### src/rtl/mem_arb_pkg.sv
// Shared types and defaults for the data-memory port arbiter.
// The state and owner enums are used by the arbiter top and its priority sub-block.
package mem_arb_pkg;

   localparam int unsigned ADDR_W_DEF       = 4;
   localparam int unsigned DATA_W_DEF       = 8;
   localparam int unsigned STARVE_LIMIT_DEF = 4;

   typedef enum logic [1:0] {
      IDLE,
      ACCESS,
      RESP
   } arb_state_t;

   typedef enum logic {
      OWN_CPU,
      OWN_DBG
   } arb_owner_t;

   // Counter width able to hold the value limit (at least one bit).
   function automatic int unsigned cnt_width(input int unsigned limit);
      return (limit < 1) ? 1 : $clog2(limit + 1);
   endfunction

endpackage

### src/rtl/mem_arb_prio.sv
// Winner selection for the memory port: CPU has fixed priority over DBG.
// With MEM_ARB_STARVE_GUARD_EN defined, DBG is forced to win after STARVE_LIMIT straight losses.
module mem_arb_prio
   import mem_arb_pkg::*;
#(
   parameter int unsigned STARVE_LIMIT = STARVE_LIMIT_DEF
) (
   input  logic       clock,
   input  logic       reset,
   input  logic       decide,
   input  logic       cpu_req,
   input  logic       dbg_req,
   output logic       any_req,
   output arb_owner_t winner
);

   assign any_req = cpu_req | dbg_req;

`ifdef MEM_ARB_STARVE_GUARD_EN
   localparam int unsigned CntW = cnt_width(STARVE_LIMIT);

   logic [CntW-1:0] starve_q, starve_d;
   logic            force_dbg;

   assign force_dbg = dbg_req && (starve_q == CntW'(STARVE_LIMIT));

   always_comb begin
      winner = OWN_CPU;
      if (dbg_req && (force_dbg || !cpu_req)) begin
         winner = OWN_DBG;
      end
   end

   // Counts only decisions DBG actually contested and lost.
   always_comb begin
      starve_d = starve_q;
      if (decide && dbg_req) begin
         if (winner == OWN_DBG) begin
            starve_d = '0;
         end else begin
            starve_d = starve_q + CntW'(1);
         end
      end
   end

   always_ff @(posedge clock) begin
      if (reset) begin
         starve_q <= '0;
      end else begin
         starve_q <= starve_d;
      end
   end
`else
   localparam int unsigned unused_limit = STARVE_LIMIT;

   logic unused_ok;
   assign unused_ok = ^{clock, reset, decide};

   always_comb begin
      winner = OWN_CPU;
      if (dbg_req && !cpu_req) begin
         winner = OWN_DBG;
      end
   end
`endif

endmodule

### src/rtl/mem_port_arbiter.sv
// Serialises CPU and DBG accesses onto the single-port data memory and routes read data back.
// Optional starvation guard in mem_arb_prio is enabled by defining MEM_ARB_STARVE_GUARD_EN.
module mem_port_arbiter
   import mem_arb_pkg::*;
#(
   parameter int unsigned ADDR_W       = ADDR_W_DEF,
   parameter int unsigned DATA_W       = DATA_W_DEF,
   parameter int unsigned STARVE_LIMIT = STARVE_LIMIT_DEF
) (
   input  logic              clock,
   input  logic              reset,
   input  logic              cpu_req,
   input  logic              cpu_we,
   input  logic [ADDR_W-1:0] cpu_addr,
   input  logic [DATA_W-1:0] cpu_wdata,
   output logic              cpu_gnt,
   output logic              cpu_rvalid,
   output logic [DATA_W-1:0] cpu_rdata,
   input  logic              dbg_req,
   input  logic              dbg_we,
   input  logic [ADDR_W-1:0] dbg_addr,
   input  logic [DATA_W-1:0] dbg_wdata,
   output logic              dbg_gnt,
   output logic              dbg_rvalid,
   output logic [DATA_W-1:0] dbg_rdata,
   output logic              mem_en,
   output logic              mem_we,
   output logic [ADDR_W-1:0] mem_addr,
   output logic [DATA_W-1:0] mem_wdata,
   input  logic [DATA_W-1:0] mem_rdata,
   output logic              busy,
   output logic              owner
);

   arb_state_t        state_q, state_d;
   arb_owner_t        owner_q, owner_d;
   logic              we_q, we_d;
   logic [ADDR_W-1:0] addr_q, addr_d;
   logic [DATA_W-1:0] wdata_q, wdata_d;
   logic [DATA_W-1:0] cpu_rdata_q, cpu_rdata_d;
   logic [DATA_W-1:0] dbg_rdata_q, dbg_rdata_d;

   logic       any_req;
   arb_owner_t winner;

   mem_arb_prio #(
      .STARVE_LIMIT (STARVE_LIMIT)
   ) u_prio (
      .clock   (clock),
      .reset   (reset),
      .decide  (state_q == IDLE),
      .cpu_req (cpu_req),
      .dbg_req (dbg_req),
      .any_req (any_req),
      .winner  (winner)
   );

   always_comb begin
      state_d     = state_q;
      owner_d     = owner_q;
      we_d        = we_q;
      addr_d      = addr_q;
      wdata_d     = wdata_q;
      cpu_rdata_d = cpu_rdata_q;
      dbg_rdata_d = dbg_rdata_q;
      unique case (state_q)
         IDLE: begin
            if (any_req) begin
               owner_d = winner;
               if (winner == OWN_DBG) begin
                  we_d    = dbg_we;
                  addr_d  = dbg_addr;
                  wdata_d = dbg_wdata;
               end else begin
                  we_d    = cpu_we;
                  addr_d  = cpu_addr;
                  wdata_d = cpu_wdata;
               end
               state_d = ACCESS;
            end
         end
         ACCESS: begin
            state_d = we_q ? IDLE : RESP;
         end
         RESP: begin
            if (owner_q == OWN_DBG) begin
               dbg_rdata_d = mem_rdata;
            end else begin
               cpu_rdata_d = mem_rdata;
            end
            state_d = IDLE;
         end
         default: begin
            state_d = IDLE;
         end
      endcase
   end

   always_ff @(posedge clock) begin
      if (reset) begin
         state_q     <= IDLE;
         owner_q     <= OWN_CPU;
         we_q        <= 1'b0;
         addr_q      <= '0;
         wdata_q     <= '0;
         cpu_rdata_q <= '0;
         dbg_rdata_q <= '0;
      end else begin
         state_q     <= state_d;
         owner_q     <= owner_d;
         we_q        <= we_d;
         addr_q      <= addr_d;
         wdata_q     <= wdata_d;
         cpu_rdata_q <= cpu_rdata_d;
         dbg_rdata_q <= dbg_rdata_d;
      end
   end

   // Outputs are forced low while reset is held so an abandoned access never pulses gnt/rvalid.
   always_comb begin
      cpu_gnt    = 1'b0;
      cpu_rvalid = 1'b0;
      cpu_rdata  = '0;
      dbg_gnt    = 1'b0;
      dbg_rvalid = 1'b0;
      dbg_rdata  = '0;
      mem_en     = 1'b0;
      mem_we     = 1'b0;
      mem_addr   = '0;
      mem_wdata  = '0;
      busy       = 1'b0;
      owner      = 1'b0;
      if (!reset) begin
         busy      = (state_q != IDLE);
         owner     = busy && (owner_q == OWN_DBG);
         cpu_rdata = cpu_rdata_q;
         dbg_rdata = dbg_rdata_q;
         if (state_q == ACCESS) begin
            mem_en    = 1'b1;
            mem_we    = we_q;
            mem_addr  = addr_q;
            mem_wdata = wdata_q;
            cpu_gnt   = (owner_q == OWN_CPU);
            dbg_gnt   = (owner_q == OWN_DBG);
         end
         // Read data is visible on the rvalid cycle itself, then held by the register.
         if (state_q == RESP) begin
            if (owner_q == OWN_DBG) begin
               dbg_rvalid = 1'b1;
               dbg_rdata  = mem_rdata;
            end else begin
               cpu_rvalid = 1'b1;
               cpu_rdata  = mem_rdata;
            end
         end
      end
   end

endmodule

### config.mk
export PLATFORM = asap7
export DESIGN_NAME = mem_port_arbiter
export DESIGN_NICKNAME = d
export VERILOG_FILES = /design/src/rtl/mem_arb_pkg.sv /design/src/rtl/mem_arb_prio.sv /design/src/rtl/mem_port_arbiter.sv
export SDC_FILE = /design/constraint.sdc
export NUM_CORES = 1
export LEC_CHECK = 0
export BUFFER_PORTS_ARGS = -buffer_cell BUFx4_ASAP7_75t_R
export CAP_MARGIN = 20
export CELL_PAD_IN_SITES_DETAIL_PLACEMENT = 1
export CELL_PAD_IN_SITES_GLOBAL_PLACEMENT = 2
export CORE_ASPECT_RATIO = 1.75
export CORE_MARGIN = 2.5
export CORE_UTILIZATION = 31
export CORNER = BC
export CTS_CLUSTER_DIAMETER = 5
export DETAILED_ROUTE_END_ITERATION = 12
export PLACE_DENSITY = 0.83
export REMOVE_ABC_BUFFERS = 1
export SLEW_MARGIN = 0
export SYNTH_ARGS = -nofsm -noshare
export SYNTH_HDL_FRONTEND = slang
export SYNTH_SLANG_ARGS = --single-unit
export TNS_END_PERCENT = 10
### constraint.sdc
# times in ps, capacitances in fF
create_clock -name clock -period 200 [get_ports clock]
set_clock_uncertainty 20 [all_clocks]
set_input_delay 20 -clock clock [delete_from_list [all_inputs] [get_ports clock]]
set_output_delay 20 -clock clock [all_outputs]
set_load 2 [all_outputs]
==> impl_results.md, run 1 <==
* FMAX at 4490 MHz
* Relative slew slack at 68.6%
* Count leader, synth: INVx1
* Final WL at 823 um
* H-tree Lvls at 2
* Vias in the first global route at 2338
* Post-Syn Instances at 199
* DR WL/cell at 2.02 um
* Core Util, Final at 48.9%
* Count of final hold-check violations at 0
* Max VDD drop at 3230 uV
* Rows at 44
* CTS Root Cell: BUFx4
* Slew @ Worst Pin at 101 ps
* TritonCTS clock tree: built
* Synth unique cells at 21
* Pwr dens at 16200 mW/mm2
* Share of the synthesized area in the top cell type at 35.9%
* Reg2Reg Launch Point: state_q[1]
* Most area-hungry cell type in the Yosys netlist: DFFHQNx1
* Initial core utilization at 31.9%
* Most instantiated cells after synthesis: 35 x INVx1, 32 x DFFHQNx1, 26 x OA21x2
* Async set-reset flop share out of synthesis at 0%
* Main flop type after synthesis: DFFHQNx1
* Cell count of the worst reg-to-reg path at 5
* Worst endpoint required time at 160 ps
* Clock Latency Late Sink at 41 ps
* Largest net degree at the start of global routing at 25
* Setup ws final at -22.5 ps
* Max_cap viols at 0
* Synth warn at 1
* Vias per std cell at 5.53
* Port Buffer Count at 73
* Violated checks: setup timing
* First-pass GRT wire length at 1240 um
* Remaining antenna violation count at 0
* Ports at 74
* Mapped Avg Cell Area at 0.131 um2
* Die Wd at 11.9 um
* Crit-path max cell delay at 47 ps
* Worst setup EP type: output pin
* Critical path buffers and inverters at 3
* Core Footprint at 81.5 um2
* Total Neg Setup Slack at -655 ps
* Hold Path Cell Cnt at 4
* Synthesized area at 26.0 um2
* # clock sinks at 32
* Outcome: complete, but fails checks
* Leak at 25.0 nW
* FF+latch count, synth at 32
* Drc violations at 0
* GRT Overall Usage at 4.90%
* CTS clock-pin slew for the worst setup and hold paths at 16 ps
* Min Tclk post-route at 223 ps
* Worst Path Arrival at 183 ps
* R2r endpoint: wdata_q[3]
* Antenna diode count at 0
* Chip height at 17.1 um
* Grt total ovfl at 0
* Worst hold path endpoint: wdata_q[5]
* Drt pass-1 iters at 3
* Synth top area cells: DFFHQNx1 36%, OA31x2 11%, OA21x2 10%
* Delay-heaviest family, CP: buffers and inverters
* Fin crit share at 111%
* CP cell instances: INVx1 -> BUFx3 -> AND4x1 -> AOI211x1 -> BUFx4f
* Min-delay src: cpu_wdata[5]
* Proportion of layout cells with a drive suffix above 1 at 65.2%
* CTS Buf Count at 5
* Layout area overhead at 53.3%
* CP max FO at 8
* Final #Nets at 356
* Final HPWL from detailed placement at 614 um
* Hold Crit Class: in -> reg
* Worst setup SP type: flop
* Via count at 2249
* Reg2Reg Setup Slack at 7 ps
* RSZ-0062 raised after global routing: yes
* Final setup fails at 35
* DIE AREA at 204 um2
* RePlAce Congestion at 0.556
* Clock Tree Buf Depth at 2
* Detailed Route Iter0 Violations at 18
* Max-slew violations at 0
* Register area share after synthesis at 35.9%
* CP max-delay cell: DFFHQNx1
* WS Path Type: reg -> out
==> cells by family after synthesis <==
| group | after synthesis | synth area share [%] |
|---|---|---|
| buffers and inverters | 53 | 12.3 |
| AOI/OAI and AO/OA | 58 | 31.4 |
| DFF | 32 | 35.9 |
| and+or+nand+nor | 56 | 20.4 |
==> worst reg2reg max path, delay by kind of cell (launching register included) <==
family / cells / stage delay, ps
compound gates: 2 / 69
buf+inv: 2 / 33
flops: 1 / 47
simple gates: 1 / 17
==> sequential cells by signal, summed over array words and instances (netlist names) <==
register     flops
dbg_rdata_q      8
owner_q          1
cpu_rdata_q      8
wdata_q          8
addr_q           4
we_q             1
state_q          2
==> worst max-delay path by stage <==
stage                        end  cells past startpoint  slack (ps)       start
floorplan           dbg_rdata[0]                      3           2  state_q[1]
global placement    cpu_rdata[1]                      4           6  state_q[0]
detailed placement  cpu_rdata[2]                      4           4  state_q[0]
CTS                 dbg_rdata[7]                      4         -24  state_q[1]
global route        cpu_rdata[5]                      5         -30  state_q[1]
finish              cpu_rdata[4]                      5         -23  state_q[1]
==> final cells by class <==
cell class              count  area [um2]
clock buffers               7       0.744
inverters                  36        1.59
clock inverters             1      0.0729
multi-input cells         115        13.6
flip-flops and latches     32        9.33
fillers                   577        41.7
well taps                  88        2.57
repair buffers            128        11.9
==> timing repair <==
action                                  CTS  global route
hold buffers                             43             2
endpoints found under the hold margin    22             2
endpoints found under the setup margin   35            36
gates resized for setup                  17             3
pin swaps                                 7             4
setup buffers                             2             0
gates cloned                              2             0
==> cell usage in the layout, fill, tap and decap left out, types with 9 or more instances in the layout <==
cell type,Yosys,final
AND2x2,18,18
AND3x1,15,14
BUFx2,8,45
BUFx4,0,66
BUFx4f,0,13
DFFHQNx1,32,32
INVx1,35,35
OA211x2,9,9
OA21x2,26,26
OA31x2,13,13
==> metrics by stage <==
| step | total power [W] | area (um2) | setup WS, ps | hold WS (ps) | std cells |
|---|---|---|---|---|---|
| after floorplan | 0.000382 | 24.4 | 1.53 | 0.846 | 182 |
| after global placement | 0.000447 | 35.0 | 5.78 | 19.5 | 350 |
| after detailed placement | 0.000449 | 35.0 | 3.80 | 19.7 | 350 |
| after CTS | 0.000649 | 39.6 | -24.0 | 0.0510 | 405 |
| after global routing | 0.000666 | 39.8 | -30.1 | 0.180 | 407 |
| final | 0.000644 | 39.8 | -22.5 | 1.97 | 407 |
==> metal layers <==
metal	track usage [%]	share of wire [%]	wire, um
M7	0	0	0
M5	2.01	4.9	40
M3	10.0	49	401
M4	3.67	13	104
M2	8.25	34	276
M6	0	0	0
==> power by group <==
part	internal, W	leakage, nW	total (W)	switching [W]
Combinational	0.000112	19.2	0.000197	0.0000848
Clock	0.0000863	0.603	0.000173	0.0000865
Sequential	0.000267	5.20	0.000274	0.00000675
(Power assumes the default switching activity.)
==> inputs of run 2 (changes only) <==
--- a/config.mk
+++ b/config.mk
@@ -15,7 +15,7 @@
 export CORNER = BC
 export CTS_CLUSTER_DIAMETER = 5
 export DETAILED_ROUTE_END_ITERATION = 12
-export PLACE_DENSITY = 0.83
+export PLACE_DENSITY = 0.86
 export REMOVE_ABC_BUFFERS = 1
 export SLEW_MARGIN = 0
 export SYNTH_ARGS = -nofsm -noshare
==> impl_results.md, run 2 (synthesis gave the netlist of run 1 again) <==
* Worst Path Arrival at 186 ps
* Die Wd at 11.9 um
* Max-slew violations at 0
* Clock Latency Late Sink at 41 ps
* H-tree Lvls at 2
* Max_cap viols at 0
* Hold Crit Class: in -> reg
* Worst setup SP type: flop
* Pwr dens at 17400 mW/mm2
* CTS Root Cell: BUFx4
* Proportion of layout cells with a drive suffix above 1 at 65.2%
* Delay-heaviest family, CP: flip-flops
* Worst endpoint required time at 160 ps
* Via count at 2229
* Core Util, Final at 48.8%
* Core Footprint at 81.5 um2
* GRT Overall Usage at 4.86%
* Critical path buffers and inverters at 2
* Final #Nets at 350
* Grt total ovfl at 0
* Drt pass-1 iters at 4
* Count of final hold-check violations at 0
* First-pass GRT wire length at 1230 um
* CTS clock-pin slew for the worst setup and hold paths at 16 ps
* DR WL/cell at 2.02 um
* Vias per std cell at 5.56
* Chip height at 17.1 um
* Overall power at 0.000693 W
* Biggest regs: cpu_rdata_q x8, dbg_rdata_q x8, wdata_q x8
* Vias in the first global route at 2385
* FMAX at 4430 MHz
* Outcome: complete, but fails checks
* Relative slew slack at 68.3%
* Layout area overhead at 53.1%
* Clock Tree Buf Depth at 2
* Most common cell after layout, fill and taps aside: BUFx4
* DIE AREA at 204 um2
* Port Buffer Count at 73
* Final WL at 811 um
* Violated checks: setup timing
* Antenna diode count at 0
* Max VDD drop at 4390 uV
* Detailed Route Iter0 Violations at 57
* CTS Buf Count at 5
* Crit-path max cell delay at 54 ps
* Largest net degree at the start of global routing at 19
* CP max-delay cell: DFFHQNx2
* Worst setup EP type: output pin
* Leak at 25.3 nW
* Final setup fails at 35
* Fin crit share at 113%
* WS Path Type: reg -> out
* CP max FO at 6
* CP cell instances: BUFx6f -> OR4x1 -> OA211x2 -> BUFx4
* Final HPWL from detailed placement at 621 um
* Initial core utilization at 31.9%
* Rows at 44
* Commonest non-fill, non-tap cells in the layout: 64 x BUFx4, 41 x BUFx2, 34 x INVx1
* RePlAce Congestion at 0.541
* Setup ws final at -25.6 ps
* TritonCTS clock tree: built
* # clock sinks at 32
* Min Tclk post-route at 226 ps
* Drc violations at 0
* Remaining antenna violation count at 0
* Slew @ Worst Pin at 102 ps
* Ports at 74
* RSZ-0062 raised after global routing: yes
run 2: cell count changes in the layout (fill, tap and decap cells not counted), moves of 2 or more:
cell / before / now
BUFx4: 66 / 64
BUFx3: 8 / 6
BUFx12: 0 / 2
BUFx2: 45 / 41
run 2: final timing paths:
kind / start / end / slack (ps) / depth (start not counted)
max: state_q[1] / dbg_rdata[3] / -26 / 4
min: cpu_wdata[1] / wdata_q[1] / 0.7 / 4
max reg2reg: state_q[1] / wdata_q[4] / 2 / 5
min reg2reg: cpu_rdata_q[6] / cpu_rdata_q[6] / 22 / 1
run 2: what timing repair did:
item | CTS | global route
hold buffers | 39 | 2
setup endpoints to repair | 35 | 36
endpoints found under the hold margin | 22 | 2
resized for setup | 12 | 13
gates cloned | 1 | 0
pin swaps | 2 | 6
setup buffers | 1 | 0
run 2: area by class of cell:
cell class,count,area [um2]
clock buffer,8,1.09
tap,88,2.57
timing repair buffer,123,11.6
multi-input combinational,114,13.5
fill,573,41.7
sequential,32,9.35
inverter,36,1.60
run 2: per-stage QoR:
| stage | instances | setup TNS, ps | area [um2] | hold slack (ps) | setup slack [ps] |
|---|---|---|---|---|---|
| floorplan | 182 | 0 | 24.4 | 0.846 | 1.53 |
| global placement | 350 | 0 | 35.0 | 19.5 | 6.15 |
| detailed placement | 350 | 0 | 35.0 | 19.1 | 3.89 |
| CTS | 399 | -822 | 39.3 | 0.00625 | -26.9 |
| global route | 401 | -930 | 39.8 | 0.103 | -30.5 |
| finish | 401 | -682 | 39.8 | 0.740 | -25.6 |
run 2: routing by layer:
| metal | global-route usage, % | routed length, um | vias to the layer above |
|---|---|---|---|
| M6 | 0 | 0 | 0 |
| M7 | 0 | 0 | - |
| M5 | 1.86 | 36 | 0 |
| M3 | 10.2 | 408 | 113 |
| M2 | 7.90 | 264 | 1173 |
| M1 | - | - | 907 |
| M4 | 3.67 | 102 | 36 |
run 2: power by group:
| group | leakage, nW | total, W | switching [W] | internal [W] |
|---|---|---|---|---|
| registers | 5.24 | 0.000274 | 0.00000707 | 0.000267 |
| logic | 19.1 | 0.000194 | 0.0000832 | 0.000110 |
| clock network | 0.924 | 0.000225 | 0.0000865 | 0.000139 |
run 2: worst reg2reg max path, stage by stage, from the launching register on:
cell      delay (ps)
DFFHQNx2          54
BUFx3             20
AND2x4            17
OAI21x1           25
OA31x2            43
BUFx2             13
==> inputs of run 3 (changes only) <==
--- a/config.mk
+++ b/config.mk
@@ -10,12 +10,12 @@
 export CELL_PAD_IN_SITES_DETAIL_PLACEMENT = 1
 export CELL_PAD_IN_SITES_GLOBAL_PLACEMENT = 2
 export CORE_ASPECT_RATIO = 1.75
-export CORE_MARGIN = 2.5
-export CORE_UTILIZATION = 31
+export CORE_MARGIN = 1
+export CORE_UTILIZATION = 33
 export CORNER = BC
 export CTS_CLUSTER_DIAMETER = 5
 export DETAILED_ROUTE_END_ITERATION = 12
-export PLACE_DENSITY = 0.86
+export PLACE_DENSITY = 0.91
 export REMOVE_ABC_BUFFERS = 1
 export SLEW_MARGIN = 0
 export SYNTH_ARGS = -nofsm -noshare
==> constraint.sdc (replaced) <==
# times in ps, capacitances in fF
create_clock -name clock -period 290 [get_ports clock]
set_clock_uncertainty 20 [all_clocks]
set_input_delay 29 -clock clock [delete_from_list [all_inputs] [get_ports clock]]
set_output_delay 29 -clock clock [all_outputs]
set_load 2 [all_outputs]
==> impl_results.md, run 3 (synthesis gave the netlist of run 1 again) <==
* RSZ-0062 raised after global routing: no
* DR WL/cell at 1.69 um
* Max-slew violations at 0
* Reg2Reg Launch Point: state_q[1]
* Max_cap viols at 0
* Final #Nets at 330
* # clock sinks at 32
* Worst hold path endpoint: cpu_rdata_q[3]
* Core Footprint at 77.1 um2
* Hold Crit Class: in -> reg
* Core Util, Final at 48.4%
* Vias per std cell at 5.50
* Final HPWL from detailed placement at 496 um
* Worst endpoint required time at 241 ps
* Initial core utilization at 33.7%
* Detailed Route Iter0 Violations at 20
* CTS Buf Count at 5
* GRT Overall Usage at 6.88%
* CP max FO at 12
* Relative slew slack at 68.5%
* R2r endpoint: addr_q[2]
* Proportion of layout cells with a drive suffix above 1 at 62.1%
* Die Wd at 8.71 um
* First-pass GRT wire length at 1030 um
* Routed M4 length at 57 um
* Worst Path Arrival at 224 ps
* Port Buffer Count at 73
* CTS clock-pin slew for the worst setup and hold paths at 15 ps
* Antenna diode count at 0
* Final hold slack at 1.60 ps
* Largest net degree at the start of global routing at 19
* Min Tclk post-route at 273 ps
* Rows at 43
* Max VDD drop at 2850 uV
* Slew @ Worst Pin at 101 ps
* Ports at 74
* Clock Latency Late Sink at 40 ps
* Sequential cell area at 9.35 um2
* Count of final hold-check violations at 0
* Leak at 22.7 nW
* Placed Area at 34.5 um2
* Fin cells at 379
* Fillers at 540
* Drt pass-1 iters at 2
* Total Neg Setup Slack at 0 ps
* Fin crit share at 94.3%
* DIE AREA at 120 um2
* Min-delay src: reset
* Remaining antenna violation count at 0
* Multi-input gate area at 13.5 um2
* Chip height at 13.7 um
* CTS Root Cell: BUFx4
* Final WL at 642 um
* Via count at 2085
* RePlAce Congestion at 0.526
* Commonest non-fill, non-tap cells in the layout: 78 x BUFx4, 34 x INVx1, 31 x DFFHQNx1
* Grt total ovfl at 0
* Vias in the first global route at 2207
* TritonCTS clock tree: built
* Cell count of the worst reg-to-reg path at 4
* Post-placement cell count at 343
* Most common cell after layout, fill and taps aside: BUFx4
* Pwr dens at 11400 mW/mm2
* Layout area overhead at 43.8%
* Hold Path Cell Cnt at 3
* M2 wire length at 213 um
* Drc violations at 0
* Worst setup EP type: output pin
* Reg2Reg Setup Slack at 81 ps
* Worst setup SP type: flop
* Final setup fails at 0
* H-tree Lvls at 2
* Clock Tree Buf Depth at 2
* Outcome: completed
* WS Path Type: reg -> out
* WL M3 at 345 um
* FMAX at 3660 MHz
* Biggest regs: cpu_rdata_q x8, dbg_rdata_q x8, wdata_q x8
* Fin area at 37.4 um2
==> run 3: cell count changes in the layout (fill, tap and decap cells not counted), sizes merged <==
cell	previous run	this run
BUF	131	111
==> run 3: layout make-up <==
cell class                      instances  share of cell area (%)
Clock buffer                            8                    2.07
Inverter                               36                    4.29
Multi-Input combinational cell        114                    36.0
Sequential cell                        32                    25.0
Tap cell                               86                    6.71
Timing Repair Buffer                  103                    25.9
==> run 3: repair_timing <==
item,in CTS,in global routing
endpoints found under the setup margin,0,16
setup buffers,0,0
resized for setup,0,2
endpoints found under the hold margin,22,0
hold buffers,28,0
==> run 3: power breakdown <==
part	internal [W]	switching (W)
clock	0.0000582	0.0000549
sequential	0.000185	0.00000666
combinational	0.0000692	0.0000521
total	0.000312	0.000114
==> run 3: worst max-delay path by stage <==
| stage | cells after the start | startpoint | endpoint | slack [ps] |
|---|---|---|---|---|
| finish | 4 | state_q[0] | cpu_rdata[4] | 17 |
| global route | 4 | state_q[0] | cpu_rdata[1] | 4 |
| detailed placement | 4 | state_q[1] | dbg_rdata[2] | 50 |
| global placement | 4 | state_q[1] | dbg_rdata[5] | 56 |
| CTS | 4 | state_q[1] | dbg_rdata[2] | 5 |
| floorplan | 3 | state_q[1] | dbg_rdata[0] | 83 |
==> run 3: layer usage <==
metal  track usage [%]  share of wire, %  vias to the layer above
M6                   0                 0                        0
M5                2.49               3.7                        2
M4                3.40               8.9                       32
M7                   0                 0                        -
M2                11.9                33                     1084
M3                15.4                54                      100
M1                   -                 -                      867
==> run 3: per-stage QoR <==
| step | total power [W] | setup slack [ps] |
|---|---|---|
| finish | 0.000426 | 16.6 |
| CTS | 0.000430 | 5.19 |
| floorplan | 0.000263 | 82.5 |
| global placement | 0.000305 | 55.7 |
| global route | 0.000441 | 4.37 |
| detailed placement | 0.000306 | 50.3 |
==> run 3: worst max-delay path, cell delays in order (launching register included) <==
cell,delay (ps)
DFFHQNx2,59
INVx2,24
OR3x1,41
AOI211x1,30
BUFx4,28
